This design was run with a modified .lib file in place of the original IHP SG13G2 PDK's. Gate delays, capacitances and power were changed (see the excerpt below), so these are not the results of the original IHP SG13G2. The PDK's .lef, .gds and wire RC files are unchanged.

## src/rtl/selfcon_ctrl.sv

```systemverilog
// selfcon_ctrl -- self-convergence controller for the BISG scan test loop.
//
// Sequences repeated BIST runs of the CUT. Each run pulses the CUT reset,
// presents ScanNum, and waits for the CUT to report completion. The speed code
// captured at the end of the run becomes a path-delay estimate. The controller
// grows ScanNum until K delay estimates have stayed within EPS of the
// preceding estimate. It also captures the golden signature on the first scan
// of the first run and reports whether later signatures still match it.
//
// Ports
//   clk        in   system clock, rising edge
//   rst        in   synchronous active-high reset
//   go         in   start request, honoured only when idle or finished
//   over       in   CUT run-complete level
//   scan_done  in   CUT per-scan completion level (rising edge = one scan)
//   sig        in   CUT signature [SIG_W]
//   speed      in   CUT captured speed code [SPEED_W]
//   cut_rst_n  out  active-low reset to the CUT
//   ScanNum    out  scan count presented to the CUT [SCAN_W]
//   pass       out  signature matches golden
//   dmax       out  latest delay estimate, 10 ps units [DMAX_W]
//   run_cnt    out  completed runs
//   conv_cnt   out  convergence hits
//   busy       out  sequence in progress
//   done       out  sequence finished
//   converged  out  finished because K hits were reached
module selfcon_ctrl #(
  parameter int SIG_W      = 13,
  parameter int SCAN_W     = 20,
  parameter int SPEED_W    = 10,
  parameter int DMAX_W     = 14,
  parameter int SCAN_START = 60,
  parameter int SCAN_BASE  = 10,
  parameter int K          = 8,
  parameter int EPS        = 10,
  parameter int MAX_RUNS   = 64,
  parameter int RST_CYC    = 3,
  parameter int MULT_MAX   = 128
) (
  input  logic               clk,
  input  logic               rst,
  input  logic               go,
  input  logic               over,
  input  logic               scan_done,
  input  logic [SIG_W-1:0]   sig,
  input  logic [SPEED_W-1:0] speed,
  output logic               cut_rst_n,
  output logic [SCAN_W-1:0]  ScanNum,
  output logic               pass,
  output logic [DMAX_W-1:0]  dmax,
  output logic [7:0]         run_cnt,
  output logic [7:0]         conv_cnt,
  output logic               busy,
  output logic               done,
  output logic               converged
);

  typedef enum logic [2:0] {
    S_IDLE,
    S_CRST,
    S_ARM,
    S_RUN,
    S_EVAL,
    S_UPD,
    S_DONE
  } state_t;

  // Multiplier register must hold MULT_MAX itself.
  localparam int MULT_W = $clog2(MULT_MAX) + 1;
  localparam int CNT_W  = (RST_CYC > 1) ? $clog2(RST_CYC) : 1;
  // Width of one increment (mult * SCAN_BASE), and of ScanNum + increment
  // with one guard bit so saturation can be detected.
  localparam int INC_W  = MULT_W + $clog2(SCAN_BASE + 1);
  localparam int SUM_W  = ((SCAN_W > INC_W) ? SCAN_W : INC_W) + 1;
  localparam logic [SUM_W-1:0] SCAN_SAT = {{(SUM_W-SCAN_W){1'b0}}, {SCAN_W{1'b1}}};

  // Delay estimate from the speed code. Codes above 20 sit on the slow
  // branch with a 1000 offset; the rest use 900. Max 11230 fits DMAX_W.
  function automatic logic [DMAX_W-1:0] delay_est(input logic [SPEED_W-1:0] s);
    logic [DMAX_W-1:0] scaled;
    scaled = DMAX_W'(s) * DMAX_W'(10);
    if (s > SPEED_W'(20))
      delay_est = scaled + DMAX_W'(1000);
    else
      delay_est = scaled + DMAX_W'(900);
  endfunction

  // Double the bounce multiplier, clamped at MULT_MAX.
  function automatic logic [MULT_W-1:0] mult_step(input logic [MULT_W-1:0] m);
    logic [MULT_W:0] dbl;
    dbl = {m, 1'b0};
    if (dbl > (MULT_W+1)'(MULT_MAX))
      mult_step = MULT_W'(MULT_MAX);
    else
      mult_step = dbl[MULT_W-1:0];
  endfunction

  // ScanNum + m*SCAN_BASE, saturating at the all-ones ScanNum value.
  function automatic logic [SCAN_W-1:0] scan_sat_add(input logic [SCAN_W-1:0] base,
                                                     input logic [MULT_W-1:0] m);
    logic [SUM_W-1:0] sum;
    sum = SUM_W'(base) + SUM_W'(m) * SUM_W'(SCAN_BASE);
    if (sum > SCAN_SAT)
      scan_sat_add = {SCAN_W{1'b1}};
    else
      scan_sat_add = sum[SCAN_W-1:0];
  endfunction

  state_t              state;
  logic [CNT_W-1:0]    rst_cnt;
  logic [MULT_W-1:0]   mult;
  logic [DMAX_W-1:0]   prev_d;
  logic [SIG_W-1:0]    golden;
  logic                golden_valid;
  logic [SPEED_W-1:0]  spd_lat;
  logic                sd_prev;

  logic                sd_rise;
  logic                hit;
  logic [MULT_W-1:0]   mult_nx;
  logic [7:0]          conv_nx;
  logic [7:0]          run_nx;
  logic [SCAN_W-1:0]   scan_nx;

  assign sd_rise = scan_done & ~sd_prev;

  // Update-step arithmetic; only consumed in S_UPD, where dmax already holds
  // this run's estimate. The first run never counts as a hit.
  always_comb begin
    hit     = (run_cnt != 8'd0) &&
              ({1'b0, dmax} <= ({1'b0, prev_d} + (DMAX_W+1)'(EPS)));
    mult_nx = hit ? mult_step(mult) : mult;
    conv_nx = hit ? conv_cnt + 8'd1 : conv_cnt;
    run_nx  = run_cnt + 8'd1;
    scan_nx = scan_sat_add(ScanNum, mult_nx);
  end

  // scan_done history for edge detection; pure data, no reset needed.
  always_ff @(posedge clk) begin
    sd_prev <= scan_done;
  end

  always_ff @(posedge clk) begin
    if (rst) begin
      state        <= S_IDLE;
      rst_cnt      <= '0;
      cut_rst_n    <= 1'b1;
      ScanNum      <= SCAN_W'(SCAN_START);
      pass         <= 1'b0;
      dmax         <= '0;
      run_cnt      <= 8'd0;
      conv_cnt     <= 8'd0;
      busy         <= 1'b0;
      done         <= 1'b0;
      converged    <= 1'b0;
      mult         <= MULT_W'(1);
      prev_d       <= '0;
      golden_valid <= 1'b0;
    end else begin
      case (state)
        // Start (or restart after a finished sequence).
        S_IDLE, S_DONE: begin
          if (go) begin
            state        <= S_CRST;
            rst_cnt      <= '0;
            cut_rst_n    <= 1'b0;
            ScanNum      <= SCAN_W'(SCAN_START);
            pass         <= 1'b0;
            run_cnt      <= 8'd0;
            conv_cnt     <= 8'd0;
            busy         <= 1'b1;
            done         <= 1'b0;
            converged    <= 1'b0;
            mult         <= MULT_W'(1);
            prev_d       <= '0;
            golden_valid <= 1'b0;
          end
        end

        // Hold the CUT in reset for RST_CYC cycles in total.
        S_CRST: begin
          if (rst_cnt == CNT_W'(RST_CYC - 1)) begin
            state     <= S_ARM;
            cut_rst_n <= 1'b1;
          end else begin
            rst_cnt <= rst_cnt + CNT_W'(1);
          end
        end

        // A leftover over=1 from the previous run must drop before we listen.
        S_ARM: begin
          if (!over)
            state <= S_RUN;
        end

        // Scan events update the signature status; over ends the run. A scan
        // edge arriving together with over is still processed.
        S_RUN: begin
          if (sd_rise) begin
            if (!golden_valid && run_cnt == 8'd0) begin
              golden       <= sig;
              golden_valid <= 1'b1;
              pass         <= 1'b1;
            end else begin
              pass <= (sig == golden);
            end
          end
          if (over) begin
            spd_lat <= speed;
            state   <= S_EVAL;
          end
        end

        S_EVAL: begin
          dmax  <= delay_est(spd_lat);
          state <= S_UPD;
        end

        // Convergence bookkeeping and exit decision.
        S_UPD: begin
          mult     <= mult_nx;
          conv_cnt <= conv_nx;
          run_cnt  <= run_nx;
          ScanNum  <= scan_nx;
          prev_d   <= dmax;
          if (conv_nx == 8'(K)) begin
            state     <= S_DONE;
            busy      <= 1'b0;
            done      <= 1'b1;
            converged <= 1'b1;
          end else if (run_nx == 8'(MAX_RUNS)) begin
            state     <= S_DONE;
            busy      <= 1'b0;
            done      <= 1'b1;
            converged <= 1'b0;
          end else begin
            state     <= S_CRST;
            rst_cnt   <= '0;
            cut_rst_n <= 1'b0;
          end
        end

        default: state <= S_IDLE;
      endcase
    end
  end

endmodule

```

## config.mk

```make
export PLATFORM = ihp-sg13g2
export DESIGN_NAME = selfcon_ctrl
export DESIGN_NICKNAME = d
export VERILOG_FILES = /design/src/rtl/selfcon_ctrl.sv
export SDC_FILE = /design/constraint.sdc
export NUM_CORES = 1
export LEC_CHECK = 0
export ABC_AREA = 1
export BUFFER_PORTS_ARGS = -buffer_cell sg13g2_buf_1
export CORE_AREA = 18 18 216 268
export DETAILED_ROUTE_END_ITERATION = 8
export DIE_AREA = 0 0 234 286
export LIB_FILES = /design/modified/sg13g2_stdcell_typ_1p20V_25C.lib
export PLACE_DENSITY = 0.37
export SKIP_CTS_REPAIR_TIMING = 1
export SYNTH_ARGS = -nofsm -noshare
export SYNTH_HDL_FRONTEND = slang
export SYNTH_SLANG_ARGS = --single-unit
```

## constraint.sdc

```tcl
create_clock -name clk -period 2.36 [get_ports clk]
set_input_delay 0.708 -clock clk [delete_from_list [all_inputs] [get_ports clk]]
set_output_delay 0.708 -clock clk [all_outputs]
set_load 0.02 [all_outputs]
```

## ihp-sg13g2_excerpts/config.mk

```make
# From ihp-sg13g2/config.mk (excerpt)
# The design's config.mk overrides what is set with ?=.
export DONT_USE_CELLS += \
sg13g2_lgcp_1 \
sg13g2_sighold \
sg13g2_slgcp_1 \
sg13g2_dfrbp_2
export CORE_MARGIN ?= 17.5
export PLACE_DENSITY ?= 0.65
export MIN_ROUTING_LAYER    ?= Metal2
export MAX_ROUTING_LAYER    ?= Metal5
```

## ihp-sg13g2_excerpts/tech.lef

```lef
# From ihp-sg13g2/lef/sg13g2_tech.lef (excerpt)
LAYER Metal1
  TYPE ROUTING ;
  DIRECTION HORIZONTAL ;
  PITCH 0.42 ;
  WIDTH 0.16 ;
END Metal1
LAYER Metal2
  TYPE ROUTING ;
  DIRECTION VERTICAL ;
  PITCH 0.48 ;
  WIDTH 0.20 ;
END Metal2
LAYER Metal3
  TYPE ROUTING ;
  DIRECTION HORIZONTAL ;
  PITCH 0.42 ;
  WIDTH 0.20 ;
END Metal3
LAYER Metal4
  TYPE ROUTING ;
  DIRECTION VERTICAL ;
  PITCH 0.48 ;
  WIDTH 0.20 ;
END Metal4
LAYER Metal5
  TYPE ROUTING ;
  DIRECTION HORIZONTAL ;
  PITCH 0.42 ;
  WIDTH 0.20 ;
END Metal5
# From ihp-sg13g2/lef/sg13g2_stdcell.lef (excerpt)
SITE CoreSite
  CLASS CORE ;
  SIZE 0.48 BY 3.78 ;
END CoreSite
```

## ihp-sg13g2_excerpts/setRC.tcl

```tcl
# From ihp-sg13g2/setRC.tcl (excerpt)
# Resistance in kohm and capacitance in pF, per um of wire. Final timing uses extracted values instead.
set_layer_rc -layer Metal2 -resistance 2.53519E-03 -capacitance 1.69121E-04
set_layer_rc -layer Metal3 -resistance 1.54329E-03 -capacitance 1.82832E-04
set_layer_rc -layer Metal4 -resistance 6.31424E-04 -capacitance 1.66454E-04
set_layer_rc -layer Metal5 -resistance 6.84051E-04 -capacitance 8.57431E-05
set_wire_rc -signal -resistance 2.07259E-03 -capacitance 1.73072E-04
set_wire_rc -clock -resistance 2.48603E-03 -capacitance 1.44812E-04
```

## ihp-sg13g2_excerpts/modified/cells.lib

```liberty
/* Modified .lib (not the original IHP SG13G2 values) */
/* An excerpt, not the whole library; the values are the modified ones that the flow read. Cells:
   for some kinds of gate, the type with the most total area after synthesis (run 1). Some cells of
   the worst setup path after synthesis (run 1) are included. Delay tables are given for some arcs
   of that path, cut to the rows and columns near its slews and loads. Of an arc's conditions, only
   those that set its delay on the path are kept. Further tables are examples, with their first few
   index points only. Everything else is left out. */
/* /design/modified/sg13g2_stdcell_typ_1p20V_25C.lib (modified) */
library (sg13g2_stdcell_typ_1p20V_25C) {
  delay_model : table_lookup;
  capacitive_load_unit (1,pf);
  leakage_power_unit : "1pW";
  time_unit : "1ns";
  voltage_unit : "1V";
  nom_voltage : 1.2;
  power_lut_template (POWER_7x7ds1) {
    variable_1 : input_transition_time;
    variable_2 : total_output_net_capacitance;
  }
  lu_table_template (TIMING_DELAY_7x7ds1) {
    variable_1 : input_net_transition;
    variable_2 : total_output_net_capacitance;
  }
  power_lut_template (passive_POWER_7x1ds1) {
    variable_1 : input_transition_time;
  }
  cell (sg13g2_a21oi_1) {
    area : 9.072;
    cell_leakage_power : 66.3967;
    pin (Y) {
      direction : "output";
      function : "!((A1*A2)+B1)";
    }
    pin (A1) {
      direction : "input";
      capacitance : 0.00247141;
      rise_capacitance : 0.00244845;
      fall_capacitance : 0.00249437;
    }
    pin (A2) {
      direction : "input";
      capacitance : 0.00250058;
      rise_capacitance : 0.00253857;
      fall_capacitance : 0.00246259;
    }
    pin (B1) {
      direction : "input";
      capacitance : 0.0023602;
      rise_capacitance : 0.00241802;
      fall_capacitance : 0.00230239;
    }
  }
  cell (sg13g2_a21oi_2) {
    area : 14.5152;
    pin (Y) {
      direction : "output";
      function : "!((A1*A2)+B1)";
      timing () {
        related_pin : "A2";
        timing_sense : negative_unate;
        timing_type : combinational;
        cell_rise (TIMING_DELAY_7x7ds1) {
          index_1 ("0.0186, 0.0966, 0.174");
          index_2 ("0.001, 0.0468");
          values ( \
            "0.0407963, 0.148578", \
            "0.0628389, 0.175085", \
            "0.0756281, 0.197353" \
          );
        }
      }
    }
    pin (A1) {
      direction : "input";
      capacitance : 0.00476669;
      rise_capacitance : 0.00472165;
      fall_capacitance : 0.00481173;
    }
    pin (A2) {
      direction : "input";
      capacitance : 0.00498583;
      rise_capacitance : 0.00506052;
      fall_capacitance : 0.00491114;
    }
    pin (B1) {
      direction : "input";
      capacitance : 0.00462489;
      rise_capacitance : 0.00474095;
      fall_capacitance : 0.00450882;
    }
  }
  cell (sg13g2_and2_1) {
    area : 9.072;
    cell_leakage_power : 60.5484;
    pin (X) {
      direction : "output";
      function : "(A*B)";
      timing () {
        related_pin : "A";
        timing_sense : positive_unate;
        timing_type : combinational;
        cell_rise (TIMING_DELAY_7x7ds1) {
          index_1 ("0.0186, 0.0966");
          index_2 ("0.001, 0.0234, 0.039");
          values ( \
            "0.0430934, 0.0878033, 0.11621", \
            "0.0640167, 0.109359, 0.137717" \
          );
        }
      }
    }
    pin (A) {
      direction : "input";
      capacitance : 0.00254256;
      rise_capacitance : 0.00254437;
      fall_capacitance : 0.00254074;
    }
    pin (B) {
      direction : "input";
      capacitance : 0.00253612;
      rise_capacitance : 0.0025895;
      fall_capacitance : 0.00248274;
    }
  }
  cell (sg13g2_buf_1) {
    area : 7.2576;
    cell_leakage_power : 77.2219;
    pin (X) {
      direction : "output";
      function : "A";
    }
    pin (A) {
      direction : "input";
      capacitance : 0.0024671;
      rise_capacitance : 0.00249908;
      fall_capacitance : 0.00243511;
    }
  }
  cell (sg13g2_buf_4) {
    area : 14.5152;
    pin (X) {
      direction : "output";
      function : "A";
      timing () {
        related_pin : "A";
        timing_sense : positive_unate;
        timing_type : combinational;
        cell_fall (TIMING_DELAY_7x7ds1) {
          index_1 ("0.0186, 0.0966");
          index_2 ("0.001, 0.0936");
          values ( \
            "0.0549512, 0.111448", \
            "0.0878637, 0.145248" \
          );
        }
      }
    }
    pin (A) {
      direction : "input";
      capacitance : 0.00403534;
      rise_capacitance : 0.00420653;
      fall_capacitance : 0.00386417;
    }
  }
  cell (sg13g2_dfrbpq_1) {
    area : 48.9888;
    cell_leakage_power : 280.784;
    pin (Q) {
      direction : "output";
      function : "IQ";
      timing () {
        related_pin : "CLK";
        timing_sense : non_unate;
        timing_type : rising_edge;
        cell_rise (TIMING_DELAY_7x7ds1) {
          index_1 ("0.0186, 0.0966");
          index_2 ("0.001, 0.0234");
          values ( \
            "0.0828454, 0.117425", \
            "0.102758, 0.137642" \
          );
        }
      }
    }
    pin (CLK) {
      direction : "input";
      capacitance : 0.00276968;
      rise_capacitance : 0.00296935;
      fall_capacitance : 0.00253673;
      internal_power () {
        rise_power (passive_POWER_7x1ds1) {
          index_1 ("0.0186, 0.0966");
          values ( \
            "0.00894791, 0.00863501" \
          );
        }
      }
    }
    pin (D) {
      direction : "input";
      capacitance : 0.00141962;
      rise_capacitance : 0.00140953;
      fall_capacitance : 0.00142972;
    }
    pin (RESET_B) {
      direction : "input";
      capacitance : 0.00508666;
      rise_capacitance : 0.00509659;
      fall_capacitance : 0.00507838;
    }
    ff (IQ,IQN) {
      clear : "RESET_B'";
      clocked_on : "CLK";
      next_state : "D";
    }
  }
  cell (sg13g2_inv_1) {
    area : 5.4432;
    cell_leakage_power : 25.8313;
    pin (Y) {
      direction : "output";
      function : "!(A)";
    }
    pin (A) {
      direction : "input";
      capacitance : 0.00309685;
      rise_capacitance : 0.00315274;
      fall_capacitance : 0.00304097;
    }
  }
  cell (sg13g2_inv_4) {
    area : 10.8864;
    pin (Y) {
      direction : "output";
      function : "!(A)";
      timing () {
        related_pin : "A";
        timing_sense : negative_unate;
        timing_type : combinational;
        cell_fall (TIMING_DELAY_7x7ds1) {
          index_1 ("0.0186, 0.0966, 0.174");
          index_2 ("0.001, 0.0936, 0.156");
          values ( \
            "0.00943347, 0.0418263, 0.0620269", \
            "0.0185486, 0.0682527, 0.0902283", \
            "0.0231617, 0.0879437, 0.113893" \
          );
        }
      }
    }
    pin (A) {
      direction : "input";
      capacitance : 0.0121188;
      rise_capacitance : 0.0123361;
      fall_capacitance : 0.0119014;
    }
  }
  cell (sg13g2_mux2_1) {
    area : 18.144;
    cell_leakage_power : 204.461;
    pin (X) {
      direction : "output";
      function : "(!S*A0)+(S*A1)";
      timing () {
        related_pin : "A0";
        timing_sense : positive_unate;
        timing_type : combinational;
        cell_rise (TIMING_DELAY_7x7ds1) {
          index_1 ("0.0186, 0.0966");
          index_2 ("0.001, 0.0234");
          values ( \
            "0.0629876, 0.119291", \
            "0.0913016, 0.14787" \
          );
        }
      }
    }
    pin (A0) {
      direction : "input";
      capacitance : 0.00222444;
      rise_capacitance : 0.00225841;
      fall_capacitance : 0.00219046;
    }
    pin (A1) {
      direction : "input";
      capacitance : 0.00230769;
      rise_capacitance : 0.00234152;
      fall_capacitance : 0.00227386;
    }
    pin (S) {
      direction : "input";
      capacitance : 0.00404025;
      rise_capacitance : 0.00407727;
      fall_capacitance : 0.00400322;
    }
  }
  cell (sg13g2_nand2_1) {
    area : 7.2576;
    cell_leakage_power : 53.6221;
    pin (Y) {
      direction : "output";
      function : "!(A*B)";
      timing () {
        related_pin : "B";
        timing_sense : negative_unate;
        timing_type : combinational;
        cell_fall (TIMING_DELAY_7x7ds1) {
          index_1 ("0.0186, 0.0966, 0.174");
          index_2 ("0.001, 0.0234");
          values ( \
            "0.0269969, 0.0986948", \
            "0.0459647, 0.127096", \
            "0.0569578, 0.151196" \
          );
        }
      }
      internal_power () {
        related_pin : "B";
        rise_power (POWER_7x7ds1) {
          index_1 ("0.0186, 0.0966");
          index_2 ("0.001, 0.0234, 0.039");
          values ( \
            "0.00147698, 0.00158869, 0.00157", \
            "0.00136147, 0.00148561, 0.00148955" \
          );
        }
      }
    }
    pin (A) {
      direction : "input";
      capacitance : 0.00291479;
      rise_capacitance : 0.00295692;
      fall_capacitance : 0.00287266;
    }
    pin (B) {
      direction : "input";
      capacitance : 0.0030079;
      rise_capacitance : 0.00312699;
      fall_capacitance : 0.0028888;
    }
  }
  cell (sg13g2_nor2_1) {
    area : 7.2576;
    cell_leakage_power : 36.4863;
    pin (Y) {
      direction : "output";
      function : "!(A+B)";
    }
    pin (A) {
      direction : "input";
      capacitance : 0.00249336;
      rise_capacitance : 0.00246999;
      fall_capacitance : 0.00251673;
    }
    pin (B) {
      direction : "input";
      capacitance : 0.00239363;
      rise_capacitance : 0.00245407;
      fall_capacitance : 0.00233318;
    }
  }
  cell (sg13g2_nor2_2) {
    area : 10.8864;
    pin (Y) {
      direction : "output";
      function : "!(A+B)";
      timing () {
        related_pin : "B";
        timing_sense : negative_unate;
        timing_type : combinational;
        cell_rise (TIMING_DELAY_7x7ds1) {
          index_1 ("0.0186, 0.0966");
          index_2 ("0.001, 0.0234");
          values ( \
            "0.0251593, 0.0804469", \
            "0.0417838, 0.107926" \
          );
        }
      }
    }
    pin (A) {
      direction : "input";
      capacitance : 0.00475872;
      rise_capacitance : 0.00472123;
      fall_capacitance : 0.00479621;
    }
    pin (B) {
      direction : "input";
      capacitance : 0.00459554;
      rise_capacitance : 0.00471592;
      fall_capacitance : 0.00447516;
    }
  }
  cell (sg13g2_o21ai_1) {
    area : 9.072;
    cell_leakage_power : 59.5208;
    pin (Y) {
      direction : "output";
      function : "!((A1+A2)*B1)";
      timing () {
        related_pin : "A1";
        timing_sense : negative_unate;
        timing_type : combinational;
        cell_rise (TIMING_DELAY_7x7ds1) {
          index_1 ("0.0186, 0.0966");
          index_2 ("0.001, 0.0234, 0.039");
          values ( \
            "0.0441154, 0.147594, 0.218449", \
            "0.0629299, 0.168981, 0.240024" \
          );
        }
      }
    }
    pin (A1) {
      direction : "input";
      capacitance : 0.0030344;
      rise_capacitance : 0.00311776;
      fall_capacitance : 0.00295103;
    }
    pin (A2) {
      direction : "input";
      capacitance : 0.00300654;
      rise_capacitance : 0.00317479;
      fall_capacitance : 0.00283829;
    }
    pin (B1) {
      direction : "input";
      capacitance : 0.00288867;
      rise_capacitance : 0.00296966;
      fall_capacitance : 0.00280768;
    }
  }
  cell (sg13g2_or2_1) {
    area : 9.072;
    cell_leakage_power : 63.1923;
    pin (X) {
      direction : "output";
      function : "(A+B)";
      timing () {
        related_pin : "A";
        timing_sense : positive_unate;
        timing_type : combinational;
        cell_rise (TIMING_DELAY_7x7ds1) {
          index_1 ("0.0186, 0.0966, 0.174");
          index_2 ("0.001, 0.0234, 0.039");
          values ( \
            "0.042275, 0.0917557, 0.124331", \
            "0.0701478, 0.120021, 0.152636", \
            "0.0881227, 0.138648, 0.171232" \
          );
        }
      }
    }
    pin (A) {
      direction : "input";
      capacitance : 0.00204906;
      rise_capacitance : 0.00204122;
      fall_capacitance : 0.0020569;
    }
    pin (B) {
      direction : "input";
      capacitance : 0.00190661;
      rise_capacitance : 0.00194964;
      fall_capacitance : 0.00186357;
    }
  }
  cell (sg13g2_tiehi) {
    area : 7.2576;
    cell_leakage_power : 50.5175;
    pin (L_HI) {
      direction : "output";
      function : "1";
    }
  }
  cell (sg13g2_xnor2_1) {
    area : 14.5152;
    cell_leakage_power : 101.279;
    pin (Y) {
      direction : "output";
      function : "!(A^B)";
      timing () {
        related_pin : "B";
        timing_sense : positive_unate;
        timing_type : combinational;
        when : "A";
        cell_fall (TIMING_DELAY_7x7ds1) {
          index_1 ("0.0186, 0.0966, 0.174");
          index_2 ("0.001, 0.0234");
          values ( \
            "0.0446027, 0.101178", \
            "0.064454, 0.122525", \
            "0.0773438, 0.136132" \
          );
        }
      }
      timing () {
        related_pin : "B";
        timing_sense : non_unate;
        timing_type : combinational;
        cell_fall (TIMING_DELAY_7x7ds1) {
          index_1 ("0.0186, 0.0966");
          index_2 ("0.001, 0.0234");
          values ( \
            "0.025866, 0.0849691", \
            "0.041869, 0.107612" \
          );
        }
      }
      internal_power () {
        related_pin : "B";
        rise_power (POWER_7x7ds1) {
          index_1 ("0.0186, 0.0966");
          index_2 ("0.001, 0.0234");
          values ( \
            "0.00875013, 0.00871376", \
            "0.00837922, 0.00855263" \
          );
        }
      }
    }
    pin (A) {
      direction : "input";
      capacitance : 0.00601532;
      rise_capacitance : 0.00605083;
      fall_capacitance : 0.0059798;
    }
    pin (B) {
      direction : "input";
      capacitance : 0.00544449;
      rise_capacitance : 0.00546728;
      fall_capacitance : 0.0054217;
    }
  }
}
```

Results with the modified .lib:
# Yosys cells after proc, flatten, opt, wreduce, memory -nomap -nowiden

Index checks and enable logic that the tools add are counted.

Register bits: 107
Bits of input ports: 28
Output and inout port bits: 55
Logic and storage cells: 118

$add $sub $neg: 7
Multiply operators: 2
$lt $le $gt $ge: 4
Equality and inequality tests: 20
Mux-type cells: 46
Bitwise operators: 3
Reductions and logical operators: 19

Operator list:

| cell                                                  | count |
|---|---|
| case mux 8 bit (2 select lines)                       | 3 |
| 2-to-1 mux 20 bit                                     | 2 |
| 2-to-1 mux 8 bit                                      | 5 |
| case mux 20 bit (2 select lines)                      | 1 |
| adder 14 x 10 -> 14 bit (second input constant)       | 2 |
| 2-to-1 mux 14 bit                                     | 2 |
| case mux 14 bit (2 select lines)                      | 1 |
| adder 20 x 12 -> 21 bit                               | 1 |
| > comparator 21 x 20 -> 1 bit (second input constant) | 1 |
| 2-to-1 mux 3 bit                                      | 6 |
| != test 2 bit (second input constant)                 | 9 |
| case mux 3 bit (6 select lines)                       | 1 |
| adder 8 x 1 -> 8 bit (second input constant)          | 2 |
| adder 14 x 4 -> 15 bit (second input constant)        | 1 |
| less-or-equal comparator 14 x 15 -> 1 bit             | 1 |
| 2-to-1 mux 1 bit                                      | 14 |
| equality test 13 bit                                  | 1 |
| multiplier 10 x 3 -> 13 bit (second input constant)   | 1 |
| AND reduction 4 bit                                   | 3 |
| multiplier 8 x 3 -> 11 bit (second input constant)    | 1 |
| > comparator 10 x 5 -> 1 bit (second input constant)  | 1 |
| case mux 1 bit (2 select lines)                       | 5 |
| AND reduction 5 bit                                   | 2 |
| equality test 3 bit (second input constant)           | 3 |
| 23 further kinds                                      | 32 |

# Longest topological paths before layout

Gate-level depths: netlist (run 1).

Word-level depth: 9
Depth in mapped cells: 39
Depth with buffers taken out: 38

# Worst setup path before layout (run 1)

No wires, ideal clock.

Path type: register to register
From: register prev_d[1]
To: register ScanNum[12]
Library setup time: 0.065 ns
Arrival time: 2.018 ns
Data required time: 2.295 ns
Setup slack: 0.277 ns
Stages on the path, launching flop included: 33
Path buffers: 3
Clock period less this slack: 2.083 ns
Cells stage by stage: dfrbpq_1 > nand2_2 > nand2_2 > nand3_1 > nor3_2 > nand3_1 > xnor2_1 > a21oi_1 > nand2_1 > o21ai_1 > nand2_1 > nand2_2 > nand2_2 > buf_8 > o21ai_1 > buf_2 > nand2_1 > xnor2_1 > o21ai_1 > nand2_2 > nand2_2 > xnor2_1 > xnor2_1 > o21ai_1 > nand2_2 > nand2_2 > nand3_1 > nand2_2 > nand4_1 > buf_4 > nor2_2 > inv_4 > a21oi_2

Longest elaborated chain between the ends: 9

Ends and longest elaborated chain:

| item                                          | RTL line | text |
|---|---|---|
| start: declaration                            | 112      | `logic [DMAX_W-1:0] prev_d;` |
| start signal: assignment                      | 225      | `prev_d <= dmax;` |
| adder 14 x 4 -> 15 bit (*)                    | 131      | `({1'b0, dmax} <= ({1'b0, prev_d} + (DMAX_W+1)'(EPS)));` |
| less-or-equal comparator 14 x 15 -> 1 bit (*) | 131      |  |
| logical AND 1 bit (*)                         | 130      | `hit = (run_cnt != 8'd0) &&` |
| 2-to-1 mux 8 bit (*)                          | 132      | `mult_nx = hit ? mult_step(mult) : mult;` |
| multiplier 8 x 3 -> 11 bit (*)                | 102      | `sum = SUM_W'(base) + SUM_W'(m) * SUM_W'(SCAN_BASE);` |
| adder 20 x 12 -> 21 bit (*)                   | 102      |  |
| > comparator 21 x 20 -> 1 bit                 | 103      | `if (sum > SCAN_SAT)` |
| 2-to-1 mux 20 bit (*)                         | 103      |  |
| case mux 20 bit (2 select lines) (*)          | 160      | `case (state)` |
| end signal: assignment                        | 148      | `ScanNum <= SCAN_W'(SCAN_START);` |
| end signal: assignment                        | 167      | `ScanNum <= SCAN_W'(SCAN_START);` |
| end signal: assignment                        | 224      | `ScanNum <= scan_nx;` |
| end: declaration                              | 48       | `output logic [SCAN_W-1:0] ScanNum,` |

Mark *: on every way between the ends. The rest lies on a longest branch, timed or not.
A chain may end at the register's enable or synchronous reset.

# Worst setup path after layout (run 1)

From: register prev_d[2]
To: register ScanNum[15]

Same word-level chain as after synthesis.

# Use of the excerpt's cells after synthesis (run 1)

Instances and area:

| library cell                  | count | area (um^2) |
|---|---|---|
| dfrbpq_1                      | 105   | 5143.8 |
| nand2_1                       | 123   | 892.7 |
| xnor2_1                       | 53    | 769.3 |
| a21oi_1                       | 82    | 743.9 |
| nor2_1                        | 97    | 704.0 |
| inv_1                         | 103   | 560.6 |
| o21ai_1                       | 60    | 544.3 |
| mux2_1                        | 15    | 272.2 |
| buf_1                         | 26    | 188.7 |
| a21oi_2                       | 11    | 159.7 |
| nor2_2                        | 8     | 87.1 |
| and2_1                        | 9     | 81.6 |
| or2_1                         | 4     | 36.3 |
| buf_4                         | 1     | 14.5 |
| inv_4                         | 1     | 10.9 |
| tiehi                         | 1     | 7.3 |
| types not in the excerpt (19) | 169   | 1826.2 |
| all cells                     | 868   | 12043.1 |

# Worst setup path after synthesis (run 1), arc by arc

No wires, ideal clock.

Path type: register to register
Launch clock arrival: 0.0000 ns

Arcs:

| library cell  | timing arc | edges        | input slew (ns) | output load (pF) | arc delay (ns) |
|---|---|---|---|---|---|
| dfrbpq_1      | CLK -> Q   | rise -> rise | 0.0000          | 0.0194           | 0.1064 |
| nand2_2       | A -> Y     | rise -> fall | 0.0465          | 0.0110           | 0.0453 |
| nand2_2       | A -> Y     | fall -> rise | 0.0379          | 0.0139           | 0.0349 |
| nand3_1       | A -> Y     | rise -> fall | 0.0318          | 0.0117           | 0.0879 |
| nor3_2        | C -> Y     | fall -> rise | 0.0924          | 0.0084           | 0.0832 |
| nand3_1       | A -> Y     | rise -> fall | 0.0801          | 0.0099           | 0.0937 |
| xnor2_1       | B -> Y     | fall -> fall | 0.0862          | 0.0048           | 0.0717 |
| a21oi_1       | A1 -> Y    | fall -> rise | 0.0313          | 0.0031           | 0.0510 |
| nand2_1       | B -> Y     | rise -> fall | 0.0447          | 0.0028           | 0.0395 |
| o21ai_1       | A2 -> Y    | fall -> rise | 0.0242          | 0.0030           | 0.0491 |
| nand2_1       | A -> Y     | rise -> fall | 0.0441          | 0.0056           | 0.0446 |
| nand2_2       | A -> Y     | fall -> rise | 0.0370          | 0.0175           | 0.0391 |
| (+9 left out) | -          | -            | -               | -                | - |
| xnor2_1       | B -> Y     | rise -> fall | 0.0302          | 0.0083           | 0.0478 |
| xnor2_1       | B -> Y     | fall -> fall | 0.0429          | 0.0090           | 0.0712 |
| o21ai_1       | A1 -> Y    | fall -> rise | 0.0470          | 0.0114           | 0.0993 |
| nand2_2       | A -> Y     | rise -> fall | 0.0983          | 0.0086           | 0.0532 |
| nand2_2       | B -> Y     | fall -> rise | 0.0397          | 0.0079           | 0.0322 |
| nand3_1       | A -> Y     | rise -> fall | 0.0256          | 0.0056           | 0.0571 |
| nand2_2       | A -> Y     | fall -> rise | 0.0547          | 0.0251           | 0.0537 |
| nand4_1       | A -> Y     | rise -> fall | 0.0512          | 0.0039           | 0.0703 |
| buf_4         | A -> X     | fall -> fall | 0.0655          | 0.0155           | 0.0837 |
| nor2_2        | B -> Y     | fall -> rise | 0.0250          | 0.0148           | 0.0612 |
| inv_4         | A -> Y     | rise -> fall | 0.0640          | 0.0483           | 0.0364 |
| a21oi_2       | A2 -> Y    | fall -> rise | 0.0289          | 0.0014           | 0.0447 |

Arrival time: 2.0183 ns
Data required time: 2.2953 ns
Setup slack: 0.2770 ns

Results with the modified .lib:
==> metrics.yaml, run 1 <==
clock-root-buffer: "buf_8"
drt_wl_total_um: 24800
syn_inst: 868
die_width_um: 234
power.leakage_nw: 1830
hp-class: "reg -> reg"
ys_types: 35
io-pin-count: 83
htreeDepth: 4
p_total_mw: 6.28
fin_crit_sh: 0.961
avgSynthCellArea_sq_um: 13.9
setup_viol: 0
maxSlewHeadroom: 0.850
die-height_um: 286
cp-startpoint: "prev_d[2]"
preCtsSetupSlack_ns: 0.0143
cp_common_cell: "nand2_2"
via_per_inst: 5.13
drv_slew: 0
seqPwrFrac: 0.405
setup_ws_ns: 0.0920
slowest_delay_ns: 0.14
p_int_mw: 4.27
insertion_delay_ns: 0.28
vias: 5762
antenna_cells: 0
final_util: 0.302
max_slew.worst_pin.slew_ns: 0.376
antenna_found_initial: 0
dieArea_sq_um: 66900
worstPathMaxFanout: 5
n_tap_cell: 0
ys.flop_type: "dfrbpq_1"
r2r_start: "prev_d[2]"
place.gp.congestion: 0.503
drc: 0
grt.overflow.total: 0
rsz0062_at_grt: "yes"
grt_max_degree: 17
worstSetupEndpoint: "ScanNum[15]"
critPathTopFamily: "simple AND/OR/NAND/NOR gates"
syn_area_sq_um: 12000
crit_required_ns: 2.57
initial_core_util: 0.248
cts_buffers: 17
fmax_ghz: 0.441
ff_latch_area_sq_um: 5150
regToRegSetupSlack_ns: 0.09
clockBufferDepth: 2
path_clk_slew_ns: 0.03
cp.depth: 36
path_buf_inv: 6
ir_drop_v: 0.00792
critPathSlowestCell: "nand4_1"
nets: 1146
yosysWarnings: 1
p_clk_frac: 0.267
drt_iter0_drc: 197
reg2reg_depth: 36
fin_crit_ns: 2.27
r2r_end: "ScanNum[15]"
setup.worst_path.class: "reg -> reg"
grt_util_all_layers: 0.0500
cts_tree: "done"
grt_pass1_wl_um: 38200
port_buffers: 81
p_comb_frac: 0.328
final.setup_skew_ns: 0.00290
critPathArrivalTime_ns: 2.48
fanout_violations: 1
power_density_nw_per_um2: 428
run_status: "complete, but fails checks"
grt_pass1_vias: 5992
crit_path_end_kind: "flip-flop"
multi_input_comb_area_sq_um: 6110
final_antenna_net_count: 0
finalHoldViolCount: 0
switching_power_mw: 2.01
violations: "max-fanout violations"
drt-pass1-iter-count: 4
switching_share: 0.320
drive_gt1_frac: 0.0819
area_growth_pct: 21.9
rows: 65
synth_seq_cells: 105
wire_per_inst_um: 22.1
drv_cap: 0
synth_seq_area_share: 0.427
place_hpwl_um: 20000
n_fill_cell: 3369
cts.sinks: 105
core_area_sq_um: 48600
startpoint_type: "flip-flop"
==> area by class of cell <==
cell class                 instances  share of cell area
clock buffer                      24              0.0554
inverter                         106              0.0407
multi-input combinational        625               0.416
sequential                       105               0.351
tie                              106              0.0524
timing repair buffer             157              0.0843
==> power groups by stage <==
stage                     logic [mW]  registers [mW]  clock network [mW]
after floorplan                 1.52            2.55                   0
after global placement          2.07            2.57                   0
after detailed placement        2.06            2.57                   0
after CTS                       2.07            2.55                1.74
after global routing            2.36            2.59                1.81
final                           2.06            2.54                1.68
==> sequential cells by signal, summed over array words and instances (netlist names), 2 cells and up <==
register / count
conv_cnt: 8
golden: 13
rst_cnt: 2
spd_lat: 10
dmax: 13
state: 3
ScanNum: 20
prev_d: 13
run_cnt: 8
mult: 8
==> worst min-delay path, cell delays in order (launching register included) <==
cell and delay (ns):
dfrbpq_1 0.09, inv_1 0.03, o21ai_1 0.03
==> logic make-up (layout without fill, tap and decap cells) <==
family | Yosys count | after routing | share of synthesized area
compound gates | 183 | 183 | 0.149
xor+xnor | 75 | 75 | 0.0904
buf+inv | 136 | 287 | 0.0699
flops | 105 | 105 | 0.427
mux | 15 | 15 | 0.0226
other cells | 2 | 106 | 0.00121
simple gates | 352 | 352 | 0.240
==> metal layers <==
layer | vias up | wire, um | global-route usage
Metal1 | 3302 | - | -
Metal2 | 2436 | 13600 | 0.120
Metal3 | 24 | 11100 | 0.0832
Metal4 | 0 | 138 | 0
Metal5 | - | 0 | 0
==> cells in the mapped netlist (2+ instances only) <==
master	number	share of area
a21o_1	2	0.0021
a21oi_1	82	0.062
a21oi_2	11	0.013
a221oi_1	5	0.0060
a22oi_1	23	0.021
and2_1	9	0.0068
buf_1	26	0.016
buf_2	2	0.0015
dfrbpq_1	105	0.43
inv_1	103	0.047
mux2_1	15	0.023
nand2_1	123	0.074
nand2_2	16	0.014
nand2b_1	9	0.0068
nand3_1	30	0.023
nand4_1	6	0.0054
nor2_1	97	0.058
nor2_2	8	0.0072
nor2b_1	22	0.017
nor3_1	20	0.015
nor3_2	2	0.0027
nor4_1	4	0.0036
o21ai_1	60	0.045
or2_1	4	0.0030
xnor2_1	53	0.064
xor2_1	22	0.027
==> worst min path at each step <==
stage,startpoint,end,depth (start not counted)
5_1_grt,golden[1],golden[1],2
2_1_floorplan,golden_valid,golden_valid,2
6_report,golden[1],golden[1],2
4_1_cts,golden[1],golden[1],2
3_3_place_gp,golden_valid,golden_valid,2
3_5_place_dp,golden[1],golden[1],2
==> per-stage QoR <==
stage | instances | TNS [ns] | area [sq um] | hold WS, ns
global placement | 1072 | 0 | 13500 | 0.161
detailed placement | 1072 | 0 | 13500 | 0.165
global route | 1123 | -2.16 | 14700 | 0.181
CTS | 1096 | 0 | 14300 | 0.169
floorplan | 972 | 0 | 12800 | 0.154
finish | 1123 | 0 | 14700 | 0.166
==> placed cells by master (no fill, tap or decap), types with 15 or more instances in the layout <==
master / instances
nand2_1: 117
nand2_2: 22
dfrbpq_1: 103
nor2b_1: 20
a22oi_1: 23
mux2_1: 15
buf_1: 147
nand3_1: 30
tiehi: 105
o21ai_1: 60
xor2_1: 22
nor3_1: 19
nor2_1: 94
xnor2_1: 53
inv_1: 103
buf_16: 17
a21oi_1: 80
(Power assumes the default switching activity.)
==> run 2: changes to the inputs <==
Settings changed: CORE_AREA 18 18 216 268 to 24 24 222 274, DIE_AREA 0 0 234 286 to 0 0 246 298.
Results with the modified .lib:
==> run 2 against run 1 <==
  * The run still ends with max-fanout violations unresolved
  * Critical path depth fell by 4
  * Utilization up 0.38 points
  * Die area increased by 9.5%
  * Via count rose by 1.1%
  * Non-clock buffer count is 14 higher
  * Clock skew increased by 0.00050 ns
  * Clock power barely moved
  * Maximum frequency shrank 1.3%
  * Final cell count is 1.2% higher
  * Flip-flop and latch count stayed put
  * Largest cell class unchanged
  * Power is 0.72% higher
  * Highest routed layer is now Metal5
==> metrics.yaml, run 2 (same netlist as run 1, synthesis figures left out) <==
grt.overflow.total: 0
slowest_delay_ns: 0.18
setup_viol: 0
wl_metal4_um: 227
finalHoldViolCount: 0
initial_core_util: 0.248
cp_common_cell: "nand2_2"
crit_required_ns: 2.57
power_density_nw_per_um2: 426
hp-class: "reg -> reg"
grt_busiest_layer: "Metal2"
mostFrequentLayoutCell: "buf_1"
rsz0062_at_grt: "yes"
path_clk_slew_ns: 0.03
grt_pass1_vias: 6032
place.gp.congestion: 0.499
antenna_cells: 0
drt-pass1-iter-count: 4
cts_tree: "done"
use_metal4: 0.000469
violations: "max-fanout violations"
fmax_ghz: 0.435
metal3_length_um: 10900
antenna_found_initial: 0
fin_crit_ns: 2.30
dieArea_sq_um: 73300
hold_ws_ns: 0.167
fanout_violations: 1
regMostFlops: "ScanNum"
switching_share: 0.322
final_antenna_net_count: 0
place_hpwl_um: 20800
wl_metal2_um: 14800
clockBufferDepth: 2
drc: 0
p_comb_frac: 0.332
critPathSlowestCell: "o21ai_1"
grt_max_degree: 17
grt_pass1_wl_um: 39900
largest_reg_flops: 20
p_clk_frac: 0.265
setup.worst_path.class: "reg -> reg"
worstPathMaxFanout: 6
use_metal3: 0.0746
drt_wl_total_um: 25900
htreeDepth: 4
maxSlewHeadroom: 0.866
seqPwrFrac: 0.403
die-height_um: 298
vias: 5823
max_slew.worst_pin.slew_ns: 0.336
fin_crit_sh: 0.973
drv_cap: 0
final_cell_mix: "161 x buf_1, 111 x nand2_1, 105 x tiehi, 103 x dfrbpq_1, 102 x inv_1"
run_status: "complete, but fails checks"
cts.sinks: 105
port_buffers: 81
setup_ws_ns: 0.0628
io-pin-count: 83
drt_iter0_drc: 221
p_int_mw: 4.29
core_area_sq_um: 48600
cts_buffers: 17
preCtsSetupSlack_ns: -0.00724
ir_drop_v: 0.00675
rows: 65
critPathArrivalTime_ns: 2.51
nets: 1160
startpoint_type: "flip-flop"
n_fill_cell: 3391
power.leakage_nw: 1810
n_tap_cell: 0
use_metal2: 0.120
crit_path_end_kind: "flip-flop"
insertion_delay_ns: 0.27
switching_power_mw: 2.04
area_growth_pct: 23.4
clock-root-buffer: "buf_8"
drive_gt1_frac: 0.0923
wire_per_inst_um: 22.8
grt_util_all_layers: 0.0475
drv_slew: 0
via_per_inst: 5.12
final.setup_skew_ns: 0.00340
die_width_um: 246
run 2: cell count changes in the layout (fill, tap and decap cells not counted), sizes merged:
cell / delta
buf: +14
run 2: worst paths after layout:
path         cells after the start          to  slack, ns      start
max                             32  ScanNum[7]       0.06  prev_d[2]
min                              2   golden[1]       0.17  golden[1]
max reg2reg                     32  ScanNum[7]       0.06  prev_d[2]
min reg2reg                      2   golden[1]       0.17  golden[1]
run 2: power groups by stage:
stage	registers (mW)	clock network [mW]	logic, mW
final	2.55	1.68	2.10
after global routing	2.60	1.80	2.41
after CTS	2.56	1.74	2.07
after detailed placement	2.58	0	2.06
after global placement	2.58	0	2.07
after floorplan	2.55	0	1.52
run 2: cell type report:
class                      instances  area [sq um]  share of cell area
sequential                       105          5150               0.346
inverter                         106           599              0.0403
tie                              106           769              0.0518
multi-input combinational        625          6160               0.415
timing repair buffer             171          1370              0.0924
clock buffer                      24           813              0.0547
run 2: layer usage:
metal,vias up,part of all wire
Metal2,2452,0.57
Metal1,3332,-
Metal3,35,0.42
Metal5,-,0.00027
Metal4,4,0.0088
run 2: stage by stage:
stage                util  total power, mW  cells  TNS [ns]  cell area, sq um
floorplan               -             4.06    972         0             12800
global placement    0.280             4.64   1076         0             13600
detailed placement  0.280             4.64   1076  -0.00724             13600
CTS                 0.296             6.37   1100   -0.0122             14400
global route        0.306             6.81   1137     -2.65             14900
finish              0.306             6.33   1137         0             14900
run 2: worst max-delay path, delay by kind of cell, from the launching register on:
kind	cells	cell delay, ns
DFF	1	0.10
buffers and inverters	3	0.19
xor gates and xnor gates	4	0.35
and+or+nand+nor	21	1.18
AOI/OAI and AO/OA	4	0.40
